`src/rtl/shift_pipe.sv`:
```
// -----------------------------------------------------------------------------
// shift_pipe
//
// Two-stage pipelined barrel shifter with valid/ready handshakes on both
// sides. Stage S1 applies the low part of the shift amount and computes the
// carry; stage S2 applies the high part and registers the result, the zero flag
// and the tag straight onto the out_* ports.
//
// Operations (in_op):
//   2'b00 SLL  logical left, zero fill
//   2'b01 SRL  logical right, zero fill
//   2'b10 SRA  arithmetic right, fill with the operand's original MSB
//   2'b11 ROL  rotate left
//
// Ports:
//   clock      rising-edge clock
//   reset_n    asynchronous active-low reset; empties both stages
//   in_valid   request presented
//   in_ready   request accepted this cycle (combinational, no in_valid path)
//   in_data    operand, WIDTH bits
//   in_shamt   shift amount, 0..WIDTH-1
//   in_op      operation select
//   in_tag     opaque tag carried alongside the request
//   out_valid  result presented
//   out_ready  consumer accepts the result
//   out_data   shift result
//   out_carry  last bit shifted out (0 for ROL and for a shift of 0)
//   out_zero   out_data == 0, registered together with out_data
//   out_tag    tag belonging to this result
//
// Handshake: a transfer happens on a rising edge where valid && ready on that
// port. The producer holds its payload while valid is high and ready is low;
// this block holds out_* stable while out_valid && !out_ready, and in_ready
// never depends on in_valid.
// -----------------------------------------------------------------------------
module shift_pipe #(
  parameter int WIDTH = 32,
  parameter int TAG_W = 4
) (
  input  logic                       clock,
  input  logic                       reset_n,
  input  logic                       in_valid,
  output logic                       in_ready,
  input  logic [WIDTH-1:0]           in_data,
  input  logic [$clog2(WIDTH)-1:0]   in_shamt,
  input  logic [1:0]                 in_op,
  input  logic [TAG_W-1:0]           in_tag,
  output logic                       out_valid,
  input  logic                       out_ready,
  output logic [WIDTH-1:0]           out_data,
  output logic                       out_carry,
  output logic                       out_zero,
  output logic [TAG_W-1:0]           out_tag
);

  localparam int SH_W = $clog2(WIDTH);
  localparam int LO_W = SH_W / 2;
  localparam int HI_W = SH_W - LO_W;

  localparam logic [1:0] OP_SLL = 2'b00;
  localparam logic [1:0] OP_SRL = 2'b01;
  localparam logic [1:0] OP_SRA = 2'b10;
  localparam logic [1:0] OP_ROL = 2'b11;

  // ---------------------------------------------------------------------------
  // Stage registers
  // ---------------------------------------------------------------------------
  logic             s1_valid;
  logic [WIDTH-1:0] s1_data;   // operand after the low-part shift
  logic [HI_W-1:0]  s1_hi;     // high part of the shift amount, used in S2
  logic [1:0]       s1_op;
  logic             s1_fill;   // fill bit for right shifts in S2
  logic             s1_carry;
  logic [TAG_W-1:0] s1_tag;

  // ---------------------------------------------------------------------------
  // Flow control
  // ---------------------------------------------------------------------------
  logic s2_advance;
  logic s1_load;

  // S2 takes a new result when S1 has one and the output slot is free or
  // being emptied this cycle.
  assign s2_advance = s1_valid && (!out_valid || out_ready);
  assign in_ready   = !s1_valid || s2_advance;
  assign s1_load    = in_valid && in_ready;

  // ---------------------------------------------------------------------------
  // Stage 1 datapath: shift by in_shamt[LO_W-1:0], carry from the full amount
  // ---------------------------------------------------------------------------
  logic [LO_W-1:0]    lo_amt;
  logic [HI_W-1:0]    hi_amt;
  logic               s1_fill_next;
  logic [2*WIDTH-1:0] s1_rol_wide;
  logic [2*WIDTH-1:0] s1_right_wide;
  logic [WIDTH-1:0]   s1_data_next;
  logic               s1_carry_next;

  assign lo_amt = in_shamt[LO_W-1:0];
  assign hi_amt = in_shamt[SH_W-1:LO_W];

  // Only SRA fills with the sign; the bit is kept for S2 so that the original
  // operand's MSB drives the fill through both stages.
  assign s1_fill_next = (in_op == OP_SRA) && in_data[WIDTH-1];

  always_comb begin
    s1_rol_wide   = {in_data, in_data} << lo_amt;
    s1_right_wide = {{WIDTH{s1_fill_next}}, in_data} >> lo_amt;
    s1_data_next  = in_data;
    case (in_op)
      OP_SLL:  s1_data_next = in_data << lo_amt;
      OP_SRL:  s1_data_next = s1_right_wide[WIDTH-1:0];
      OP_SRA:  s1_data_next = s1_right_wide[WIDTH-1:0];
      OP_ROL:  s1_data_next = s1_rol_wide[2*WIDTH-1:WIDTH];
      default: s1_data_next = in_data;
    endcase
  end

  // Carry is the last bit that leaves the word for the whole shift amount:
  // in_data[WIDTH-n] for a left shift, in_data[n-1] for a right shift.
  always_comb begin
    s1_carry_next = 1'b0;
    if (in_shamt != '0) begin
      for (int i = 0; i < WIDTH; i++) begin
        if ((in_op == OP_SLL) && (i == WIDTH - int'(in_shamt)))
          s1_carry_next = in_data[i];
        else if (((in_op == OP_SRL) || (in_op == OP_SRA)) &&
                 (i == int'(in_shamt) - 1))
          s1_carry_next = in_data[i];
      end
    end
  end

  always_ff @(posedge clock or negedge reset_n) begin
    if (!reset_n) begin
      s1_valid <= 1'b0;
      s1_data  <= '0;
      s1_hi    <= '0;
      s1_op    <= OP_SLL;
      s1_fill  <= 1'b0;
      s1_carry <= 1'b0;
      s1_tag   <= '0;
    end else begin
      if (s1_load) begin
        s1_valid <= 1'b1;
        s1_data  <= s1_data_next;
        s1_hi    <= hi_amt;
        s1_op    <= in_op;
        s1_fill  <= s1_fill_next;
        s1_carry <= s1_carry_next;
        s1_tag   <= in_tag;
      end else if (s2_advance) begin
        s1_valid <= 1'b0;
      end
    end
  end

  // ---------------------------------------------------------------------------
  // Stage 2 datapath: shift by the high part, scaled by 2**LO_W
  // ---------------------------------------------------------------------------
  logic [SH_W-1:0]    s2_amt;
  logic [2*WIDTH-1:0] s2_rol_wide;
  logic [2*WIDTH-1:0] s2_right_wide;
  logic [WIDTH-1:0]   s2_data_next;

  assign s2_amt = {s1_hi, {LO_W{1'b0}}};

  always_comb begin
    s2_rol_wide   = {s1_data, s1_data} << s2_amt;
    s2_right_wide = {{WIDTH{s1_fill}}, s1_data} >> s2_amt;
    s2_data_next  = s1_data;
    case (s1_op)
      OP_SLL:  s2_data_next = s1_data << s2_amt;
      OP_SRL:  s2_data_next = s2_right_wide[WIDTH-1:0];
      OP_SRA:  s2_data_next = s2_right_wide[WIDTH-1:0];
      OP_ROL:  s2_data_next = s2_rol_wide[2*WIDTH-1:WIDTH];
      default: s2_data_next = s1_data;
    endcase
  end

  // Output registers only change on s2_advance, which keeps them stable while
  // the consumer stalls.
  always_ff @(posedge clock or negedge reset_n) begin
    if (!reset_n) begin
      out_valid <= 1'b0;
      out_data  <= '0;
      out_carry <= 1'b0;
      out_zero  <= 1'b0;
      out_tag   <= '0;
    end else begin
      if (s2_advance) begin
        out_valid <= 1'b1;
        out_data  <= s2_data_next;
        out_carry <= s1_carry;
        out_zero  <= (s2_data_next == '0);
        out_tag   <= s1_tag;
      end else if (out_ready) begin
        out_valid <= 1'b0;
      end
    end
  end

endmodule

```
`config.mk`:
```
export PLATFORM = asap7
export DESIGN_NAME = shift_pipe
export DESIGN_NICKNAME = d
export VERILOG_FILES = /design/src/rtl/shift_pipe.sv
export SDC_FILE = /design/constraint.sdc
export NUM_CORES = 1
export LEC_CHECK = 0
export ABC_AREA = 1
export BUFFER_PORTS_ARGS = -buffer_cell BUFx2_ASAP7_75t_R
export CAP_MARGIN = 20
export CORE_MARGIN = 1.5
export CORE_UTILIZATION = 50
export CORNER = TC
export DETAILED_ROUTE_END_ITERATION = 10
export GPL_ROUTABILITY_DRIVEN = 0
export PLACE_DENSITY = 0.79
export SLEW_MARGIN = 10
export SYNTH_ARGS = -nofsm -noshare
export SYNTH_HDL_FRONTEND = slang
export SYNTH_SLANG_ARGS = --single-unit
```
`constraint.sdc`:
```
# times in ps, capacitances in fF
create_clock -name clock -period 490 [get_ports clock]
set_input_delay 98 -clock clock [delete_from_list [all_inputs] [get_ports clock]]
set_output_delay 98 -clock clock [all_outputs]
set_load 10 [all_outputs]
```
==> results of run 1 <==
## worst max-delay path: stages, from the launching register on
cell	delay, ps
DFFASRHQNx1	68
BUFx10	42
NOR2x1	32
INVx1	14
OA21x2	26
NOR2x1	11
AO21x1	32
AND2x2	23
AO21x1	22
AO221x1	33
OR4x1	41
OR4x1	43
OAI22x1	14
## power groups by stage
stage          clock network, uW  registers [uW]  logic (uW)
5_1_grt                      128             282         796
3_3_place_gp                   0             284         757
2_1_floorplan                  0             281         653
4_1_cts                      122             279         763
6_report                     120             279         766
3_5_place_dp                   0             285         762
## metal layers
layer | track usage (%) | vias up
M7 | 0 | -
M6 | 0 | 2
M5 | 1.818 | 6
M4 | 1.894 | 70
M3 | 20.62 | 889
M2 | 25.03 | 5998
M1 | - | 4248
## stage by stage
step                util [%]  power [uW]
finish                 55.24        1165
global route           55.24        1206
CTS                    55.24        1164
detailed placement     54.63        1047
global placement       54.63        1041
floorplan                  -       934.4
## cells by family after synthesis
kind of cell / after synthesis
compound gates: 528
simple gates: 325
buf+inv: 227
flops: 83
xor+xnor: 1
other cells: 1
## worst paths after layout
path	start	cells past startpoint	slack [ps]	to
worst max-delay path	s1_hi[0]	12	41	out_zero
worst min-delay path	in_tag[1]	2	48	s1_tag[1]
worst max register to register	s1_hi[0]	12	41	out_zero
worst min register to register	out_zero	1	57	out_zero
max in group asynchronous	reset_n	2	316	out_tag[0]
min in group asynchronous	reset_n	1	58	out_data[0]
## sequential cells by signal (all words and copies together) (netlist names)
signal	count
s1_tag	4
s1_carry	1
s1_op	2
out_tag	4
out_zero	1
s1_data	32
s1_valid	1
s1_fill	1
s1_hi	3
out_valid	1
out_data	32
out_carry	1
## layout make-up
cell class	count	area, um^2	share of cell area [%]
Timing Repair Buffer	128	10.29	7.293
Tap cell	118	3.441	2.438
Sequential cell	83	31.46	22.29
Multi-Input combinational cell	854	84.88	60.14
Clock inverter	5	0.4520	0.3202
Inverter	131	5.847	4.143
Clock buffer	10	1.123	0.7955
Tie cell	83	3.630	2.572
## cells in the final DEF, fill, tap and decap left out, types with 5 or more instances in the layout
cell type / n
AOI22x1: 13
DFFASRHQNx1: 83
OA211x2: 20
INVx1: 124
AO221x1: 39
INVx2: 6
OR3x1: 24
OAI21x1: 23
AND4x1: 12
AND2x2: 101
NAND2x1: 46
AO32x1: 23
NOR2x1: 104
BUFx4: 9
AND3x1: 23
AOI21x1: 31
OA22x2: 25
NAND3x1: 5
OA21x2: 88
BUFx2: 86
AO21x1: 259
BUFx3: 37
TIEHIx1: 83
==> qor.yml, run 1 <==
route:
  wirelength_mm: 3.143
  wl_m2_mm: 1.185
  via_per_inst: 7.941
  detail-route-antenna-nets: 0
  remaining_drc_errors: 0
  wl_m4_um: 358
  drt_iter0_drc: 352
  avgRoutedWirePerCell_um: 2.226
  wl_m3_mm: 1.538
  vias: 11213
  dr.pass1.iters: 5
placed_design:
  place_inst: 1397
  post-place-ws_ps: 7.355
  postPlaceCellArea_um2: 139.6
  post-dp-hpwl_mm: 2.481
  io_buffers: 86
yosys:
  synth_most_common_cell: "AO21x1"
  synth-main-ff-cell: "DFFASRHQNx1"
  synth_common_cells: "AO21x1, INVx1, NOR2x1, AND2x2"
  synthTopCellsByArea: "DFFASRHQNx1, AO21x1, NOR2x1"
  synth_area_per_cell_um2: 0.1112
  ys_warn_count: 1
  yosysSeqAreaShare_pct: 24.29
  synth_adder_area_share_pct: 0
  syn_area_um2: 129.5
  synthCells: 1165
  yosysTopAreaCellShare_pct: 24.29
  synth_comb_area_leader: "compound AO/OA/AOI/OAI gates"
  synth-xor-area-share_pct: 0.1238
  synthArstFlopShare_pct: 100.0
  synth_compound_area_share_pct: 42.72
  synthSimpleGateAreaFrac_pct: 22.68
  ys_types: 35
  yosys.area.top_type: "DFFASRHQNx1"
  ys_ff_latch: 83
clocking:
  cts_sinks: 83
  insertion_delay_ps: 67
  clock_path_buffers: 2
  clkTransAtPathRegs_ps: 28
  cts_root_buf: "BUFx4"
  cts_tree: "done"
  htree_num_levels: 3
  cts_hold_buf: 0
  cts_buffers: 9
  cts.repair.resized: 0
  cts_setup_buffers: 0
critical_path:
  crit_path_max_fanout: 73
  arrival_ps: 493
  path_class: "reg2reg"
  required_ps: 534
  critPathLaunchType: "register"
  end_kind: "register"
timing:
  max_slew_margin_pct: 44.33
  setup_viol: 0
  finalHoldViolations: 0
  worst_slew_pin_slew_ps: 178.2
  rsz0062_at_grt: "false"
  period_minus_slack_ps: 449.3
  fmax_ghz: 2.225
  fin_crit_sh_pct: 91.70
  clock_skew_ps: 5.137
  hold_slack_ps: 48.03
  slew_viol_final: 0
  final.setup.tns_ps: 0
  layout_setup_ws_ps: 40.66
power:
  ir_drop_mv: 4.836
  p_per_area_nw_per_um2: 8256
  power.internal_uw: 606.9
  p_leak_uw: 0.1021
  pwr-share-clk_pct: 10.3
  p_sw_share_pct: 47.90
  pwr-share-seq_pct: 24.0
  power.switching_uw: 558.2
  p_comb_share_pct: 65.8
finish:
  diodes: 0
  drive_above_1_share_pct: 30.06
  fin_nets: 1337
  finish.instance_area_um2: 141.1
  syn2layout_area_growth_pct: 8.959
  final_cells: 1412
  fillers: 1397
die:
  fp.dieArea_um2: 364.6
  core_area_um2: 255.5
  die_w_um: 19.10
  rows: 59
  start_util_pct: 50.70
  ios: 87
  die_h_um: 19.10
global_route:
  grt_max_degree: 74
  grt_pass1_wl_mm: 4.927
  grtUsageTotal_pct: 10.17
  overflow: 0
  first_global_vias: 9561
min_path:
  hp-class: "in2reg"
job:
  max_cap_violations: 0
status:
  status: "finished clean"
Note: power is estimated with default switching activity, not from simulation.
==> run 2, diff against run 1 <==
- PLACE_DENSITY: 0.79 -> 0.81
- SLEW_MARGIN: 10 -> 5
- clock period: 490 -> 370 ps (I/O delays scaled with it)
==> run 2 against run 1 <==
Compared with the run above:
- the flow now finishes with violations (negative setup slack)
- cell count up 9.5%
- utilization grew 5.1 points
- via count rose by 5.2%
- wire length is 4.2% higher
- sequential power rose by 33%
- power increased by 44%
- non-clock buffer count rose by 133
- combinational power grew 50%
- clock power grew 36%
- largest cell class unchanged
==> qor.yml, run 2 (synthesized netlist as in run 1, its figures left out) <==
status:
  status: "complete, but fails checks"
  violations: "negative setup slack"
die:
  die_w_um: 19.10  # unchanged
  core_area_um2: 255.5  # unchanged
  fp.dieArea_um2: 364.6  # unchanged
  start_util_pct: 50.70  # unchanged
  ios: 87  # unchanged
  rows: 59  # unchanged
  die_h_um: 19.10  # unchanged
route:
  detail-route-antenna-nets: 0  # unchanged
  remaining_drc_errors: 0  # unchanged
  dr.pass1.iters: 4  # -1
  via_per_inst: 7.631  # -3.9%
  wirelength_mm: 3.276  # +4.2%
  vias: 11797  # +5.2%
  avgRoutedWirePerCell_um: 2.119  # -4.8%
  drt_iter0_drc: 500  # +42%
critical_path:
  cpPeakStageDelay_ps: 67  # about the same
  critPathLaunchType: "register"
  path_common_cell: "AO21x1"
  crit_family: "simple AND/OR/NAND/NOR gates"
  slowest_stage: "DFFASRHQNx1"
  path_buf_inv: 2  # unchanged
  required_ps: 417  # -117 ps
  path_class: "reg2reg"
  end_kind: "register"
  crit_chain: "BUFx6f, BUFx3, NOR2x1, AO21x1, AND2x2, AO21x1, AND2x2, AO21x1, AO221x1, OR4x1, OR4x1, OAI22x1"
  arrival_ps: 458  # -35 ps
  crit_path_max_fanout: 11  # -85%
timing:
  fmax_ghz: 2.429  # +9.1%
  fin_crit_sh_pct: 111.3  # +20 points
  slew_viol_final: 0  # unchanged
  finalHoldViolations: 0  # unchanged
  setup_viol: 1  # +1
  clock_skew_ps: 4.783  # -0.3537 ps
  layout_setup_ws_ps: -41.68  # -82.34 ps
  period_minus_slack_ps: 411.7  # -37.66 ps
  rsz0062_at_grt: "true"
  final.setup.tns_ps: -41.68  # -41.68 ps
  max_slew_margin_pct: 51.20  # +6.9 points
  worst_slew_pin_slew_ps: 156.2  # -21.99 ps
finish:
  final_cell_mix: "AO21x1, BUFx3, INVx1, AND2x2, NOR2x1"
  drive_above_1_share_pct: 36.97  # +6.9 points
  final_cells: 1546  # +9.5%
  finish.instance_area_um2: 154.3  # +9.3%
  top_regs: "out_data x32, s1_data x32"
  final_common_cell: "AO21x1"
  syn2layout_area_growth_pct: 19.11
  fin_nets: 1470  # +9.9%
  final_util_pct: 60.39  # +5.1 points
  diodes: 0  # unchanged
clocking:
  cts_buffers: 9  # unchanged
  clock_path_buffers: 2  # unchanged
  htree_num_levels: 3  # unchanged
  insertion_delay_ps: 67  # about the same
  clkTransAtPathRegs_ps: 28  # about the same
  cts_tree: "done"
  cts_root_buf: "BUFx4"
  cts_sinks: 83  # unchanged
power:
  p_leak_uw: 0.1200  # +18%
  ir_drop_mv: 7.633  # +58%
  p_per_area_nw_per_um2: 10900  # +32%
global_route:
  grt_max_degree: 63  # -15%
  grtUsageTotal_pct: 10.64  # +0.46 points
  overflow: 0  # unchanged
  first_global_vias: 10457  # +9.4%
  grt_pass1_wl_mm: 5.126  # +4.0%
placed_design:
  post-dp-hpwl_mm: 2.683  # +8.1%
  place_inst: 1526  # +9.2%
  io_buffers: 86  # unchanged
  postPlaceCellArea_um2: 151.9  # +8.8%
min_path:
  hp-class: "in2async"
job:
  max_cap_violations: 0  # unchanged
==> run 2: cell types whose count changed in the layout (fill, tap and decap cells not counted), moves of 2 or more <==
cell | previous run | this run
INVx1 | 124 | 122
NOR2x1 | 104 | 101
BUFx6f | 4 | 18
NOR2x2 | 0 | 3
BUFx2 | 86 | 84
BUFx3 | 37 | 156
==> run 2: cell type report <==
type / count / area (um^2)
Clock inverter: 6 / 0.7873
Clock buffer: 10 / 1.094
Sequential cell: 83 / 31.46
Inverter: 131 / 5.890
Fill cell: 1364 / 101.2
Timing Repair Buffer: 261 / 22.92
Tap cell: 118 / 3.441
Tie cell: 83 / 3.630
Multi-Input combinational cell: 854 / 85.06
==> run 2: final timing paths <==
path / cells past startpoint / slack (ps) / startpoint / end
setup / recovery: 12 / -42 / s1_hi[0] / out_zero
hold / removal: 1 / 22 / reset_n / out_data[13]
setup reg to reg: 12 / -42 / s1_hi[0] / out_zero
hold reg to reg: 1 / 58 / out_zero / out_zero
max in group asynchronous: 2 / 234 / reset_n / s1_data[6]
min in group clock: 2 / 23 / in_tag[2] / s1_tag[2]
==> run 2: metrics by stage <==
step	setup WS [ps]	total power (uW)	hold WS (ps)
after CTS	-38.58	1679	20.03
after global placement	-67.62	1506	58.26
after global routing	-49.62	1737	17.18
after floorplan	-53.59	1247	52.84
after detailed placement	-75.13	1519	58.57
final	-41.68	1682	21.84
==> run 2: per-layer routing <==
metal,GRT usage (%),routed length (um),vias up
M7,0,0,-
M6,0,0,0
M5,2.771,106,0
M4,2.192,408,111
M3,22.16,1638,931
M2,24.45,1122,6240
M1,-,-,4515
==> run 2: power breakdown <==
| part | internal, uW | switching (uW) | total [uW] | leakage, uW |
|---|---|---|---|---|
| clock | 62.4 | 101 | 163 | 0.00202 |
| combinational | 514 | 634 | 1150 | 0.104 |
| sequential | 332 | 39.4 | 371 | 0.0144 |
| total | 908 | 774 | 1680 | 0.120 |
==> run 2: what timing repair did <==
| action | in CTS | in global routing |
|---|---|---|
| resized for setup | 4 | 1 |
| setup buffers | 4 | 0 |
| cloned | 0 | 0 |
| pin swaps | 4 | 2 |
| hold buffers | 0 | 0 |
| endpoints found under the setup margin | 2 | 2 |
==> run 3, diff against run 2 <==
- ABC_AREA: 1 -> default
==> run 3 against run 2 <==
Compared with the run above:
- the flow still finishes with violations (negative setup slack)
- non-clock buffer count up 19
- synthesized area up 2.6%
- clock power down 7%
- critical path depth down 1
==> qor.yml, run 3 <==
finish:
  register_area_um2: 31.46  # unchanged
  diodes: 0  # unchanged
  syn2layout_area_growth_pct: 19.93
  final_util_pct: 61.56  # +1.2 points
  drive_above_1_share_pct: 45.87  # +8.9 points
  top_regs: "out_data x32, s1_data x32"
  fillers: 1388  # +1.8%
  fin_nets: 1472  # +0.14%
  final_cell_mix: "BUFx3, AO21x1, OA21x2, OA211x2, NAND2x1"
  multi_input_area_um2: 90.09  # +5.9%
  final_common_cell: "BUFx3"
  finish.instance_area_um2: 159.4  # +3.3%
yosys:
  synthSimpleGateAreaFrac_pct: 23.90  # +1.2 points
  syn_area_um2: 132.9  # +2.6%
  ys_types: 38  # +8.6%
  yosysSeqAreaShare_pct: 23.67  # -0.62 points
  synth-xor-area-share_pct: 0.6143  # +0.49 points
  synth_common_cells: "AO21x1, OA21x2, OA211x2, BUFx2, NAND2x1"
  synth-main-ff-cell: "DFFASRHQNx1"
  synth_compound_area_share_pct: 43.13  # +0.42 points
  ys_ff_latch: 83  # unchanged
  synthArstFlopShare_pct: 100.0  # unchanged
  synth_comb_area_leader: "compound AO/OA/AOI/OAI gates"
  synthCells: 1154  # -0.94%
  yosys.area.top_type: "DFFASRHQNx1"
  synthTopCellsByArea: "DFFASRHQNx1, OA211x2, OA21x2"
  ys_warn_count: 1  # unchanged
  synth_most_common_cell: "AO21x1"
  synth_adder_area_share_pct: 0  # unchanged
  yosysTopAreaCellShare_pct: 23.67  # -0.62 points
  synth_area_per_cell_um2: 0.1152  # +3.6%
global_route:
  overflow: 0  # unchanged
  m2_usage_pct: 24.05  # -0.40 points
  grt-busiest-layer: "M2"
  use_m4_pct: 1.927  # -0.26 points
  first_global_vias: 10664  # +2.0%
  grt_max_degree: 67  # +6.3%
  grt_pass1_wl_mm: 5.244  # +2.3%
  grtUsageTotal_pct: 10.69  # +0.048 points
  use_m3_pct: 22.65  # +0.49 points
timing:
  clock_skew_ps: 4.791  # +0.008130 ps
  worst_slew_pin_slew_ps: 166.2  # +10.06 ps
  fmax_ghz: 2.436  # +0.28%
  period_minus_slack_ps: 410.5  # -1.141 ps
  slew_viol_final: 0  # unchanged
  finalHoldViolations: 0  # unchanged
  hold_slack_ps: 6.289  # -15.55 ps
  max_slew_margin_pct: 48.05  # -3.1 points
  setup_viol: 5  # +4
  rsz0062_at_grt: "true"
  fin_crit_sh_pct: 111.0  # -0.31 points
  layout_setup_ws_ps: -40.54  # +1.141 ps
clocking:
  cts_buffers: 9  # unchanged
  cts_sinks: 83  # unchanged
  htree_num_levels: 3  # unchanged
  clock_path_buffers: 2  # unchanged
  cts_hold_buf: 0  # unchanged
  cts_tree: "done"
  clkTransAtPathRegs_ps: 27  # -2 ps
  insertion_delay_ps: 67  # about the same
  cts_root_buf: "BUFx4"
die:
  core_area_um2: 258.9  # +1.3%
  rows: 59  # unchanged
  die_w_um: 19.30  # +1.1%
  ios: 87  # unchanged
  start_util_pct: 51.33  # +0.63 points
  fp.dieArea_um2: 372.6  # +2.2%
  die_h_um: 19.30  # +1.1%
route:
  via_per_inst: 7.904  # +3.6%
  remaining_drc_errors: 0  # unchanged
  avgRoutedWirePerCell_um: 2.179  # +2.8%
  detail-route-antenna-nets: 0  # unchanged
  dr.pass1.iters: 4  # unchanged
  vias: 12236  # +3.7%
  drt_iter0_drc: 387  # -23%
  wirelength_mm: 3.373  # +3.0%
critical_path:
  path_class: "reg2reg"
  r2r_cells: 11  # -1
  end_kind: "register"
  crit_path_max_fanout: 33  # +22
  reg2reg_from: "s1_hi[1]"
  regToRegEndpoint: "out_zero"
  arrival_ps: 459  # about the same
  required_ps: 418  # about the same
  reg2reg_slack_ps: -41  # about the same
  critPathLaunchType: "register"
placed_design:
  post-dp-hpwl_mm: 2.726  # +1.6%
  postPlaceCellArea_um2: 156.6  # +3.1%
  io_buffers: 86  # unchanged
job:
  max_cap_violations: 0  # unchanged
status:
  status: "complete, but fails checks"
  violations: "negative setup slack"
power:
  p_per_area_nw_per_um2: 10320  # -5.3%
  p_leak_uw: 0.1245  # +3.8%
  ir_drop_mv: 7.383  # -3.3%
min_path:
  hp-class: "in2async"
[run 3: timing repair]
item	4_1_cts	5_1_grt
resized for setup	1	14
pin swaps	4	12
cloned	1	1
setup buffers	2	3
endpoints found under the setup margin	8	6
[run 3: kinds of logic (layout without fill, tap and decap cells)]
logic type,Yosys count,in the layout
simple gates,357,357
flops,83,83
buf+inv,191,385
xor+xnor,5,5
other cells,1,83
compound gates,517,517
[run 3: layout make-up]
class,instances,share of cell area (%)
repair buffers,280,15.82
flip-flops and latches,83,19.74
clock buffers,11,0.6677
inverters,88,2.470
well taps,118,2.159
tie cells,83,2.278
repair inverters,1,0.05488
multi-input cells,879,56.52
clock inverters,5,0.2927
[run 3: layer usage]
| metal | up-vias | wire length, um |
|---|---|---|
| M6 | 0 | 5 |
| M1 | 4645 | - |
| M3 | 931 | 1736 |
| M2 | 6574 | 1111 |
| M7 | - | 0 |
| M5 | 2 | 117 |
| M4 | 84 | 402 |
[run 3: worst max-delay path by stage]
stage                startpoint  endpoint  slack, ps  depth (start not counted)
global route           s1_hi[1]  out_zero        -46                         13
CTS                    s1_hi[1]  out_zero        -30                         13
global placement    in_shamt[2]  s1_carry        -74                         12
detailed placement  in_shamt[2]  s1_carry        -78                         12
floorplan           in_shamt[1]  s1_carry        -64                         12
finish                 s1_hi[1]  out_zero        -41                         11
[run 3: through the flow]
step | setup TNS (ps) | total power (uW) | instances | setup WS [ps]
CTS | -31.72 | 1635 | 1544 | -30.17
finish | -54.98 | 1646 | 1548 | -40.54
global placement | -130.0 | 1473 | 1525 | -73.55
global route | -80.23 | 1699 | 1548 | -45.93
floorplan | -64.79 | 1211 | 1236 | -64.13
detailed placement | -157.5 | 1486 | 1525 | -78.22
[run 3: worst max-delay path, cell delays in order (launching register included)]
cell	delay [ps]
DFFASRHQNx1	71
BUFx3	27
BUFx12	31
NAND2x1	23
OA211x2	30
AO21x1	18
OA222x2	34
OA21x2	24
AND4x1	30
AND5x1	41
AND4x1	30
AO32x1	24
[run 3: power by group]
part           switching, uW  internal [uW]  leakage (uW)
Sequential              42.0            326        0.0151
Combinational            604            521         0.108
Clock                   95.5           56.6       0.00177
Total                    741            904         0.125
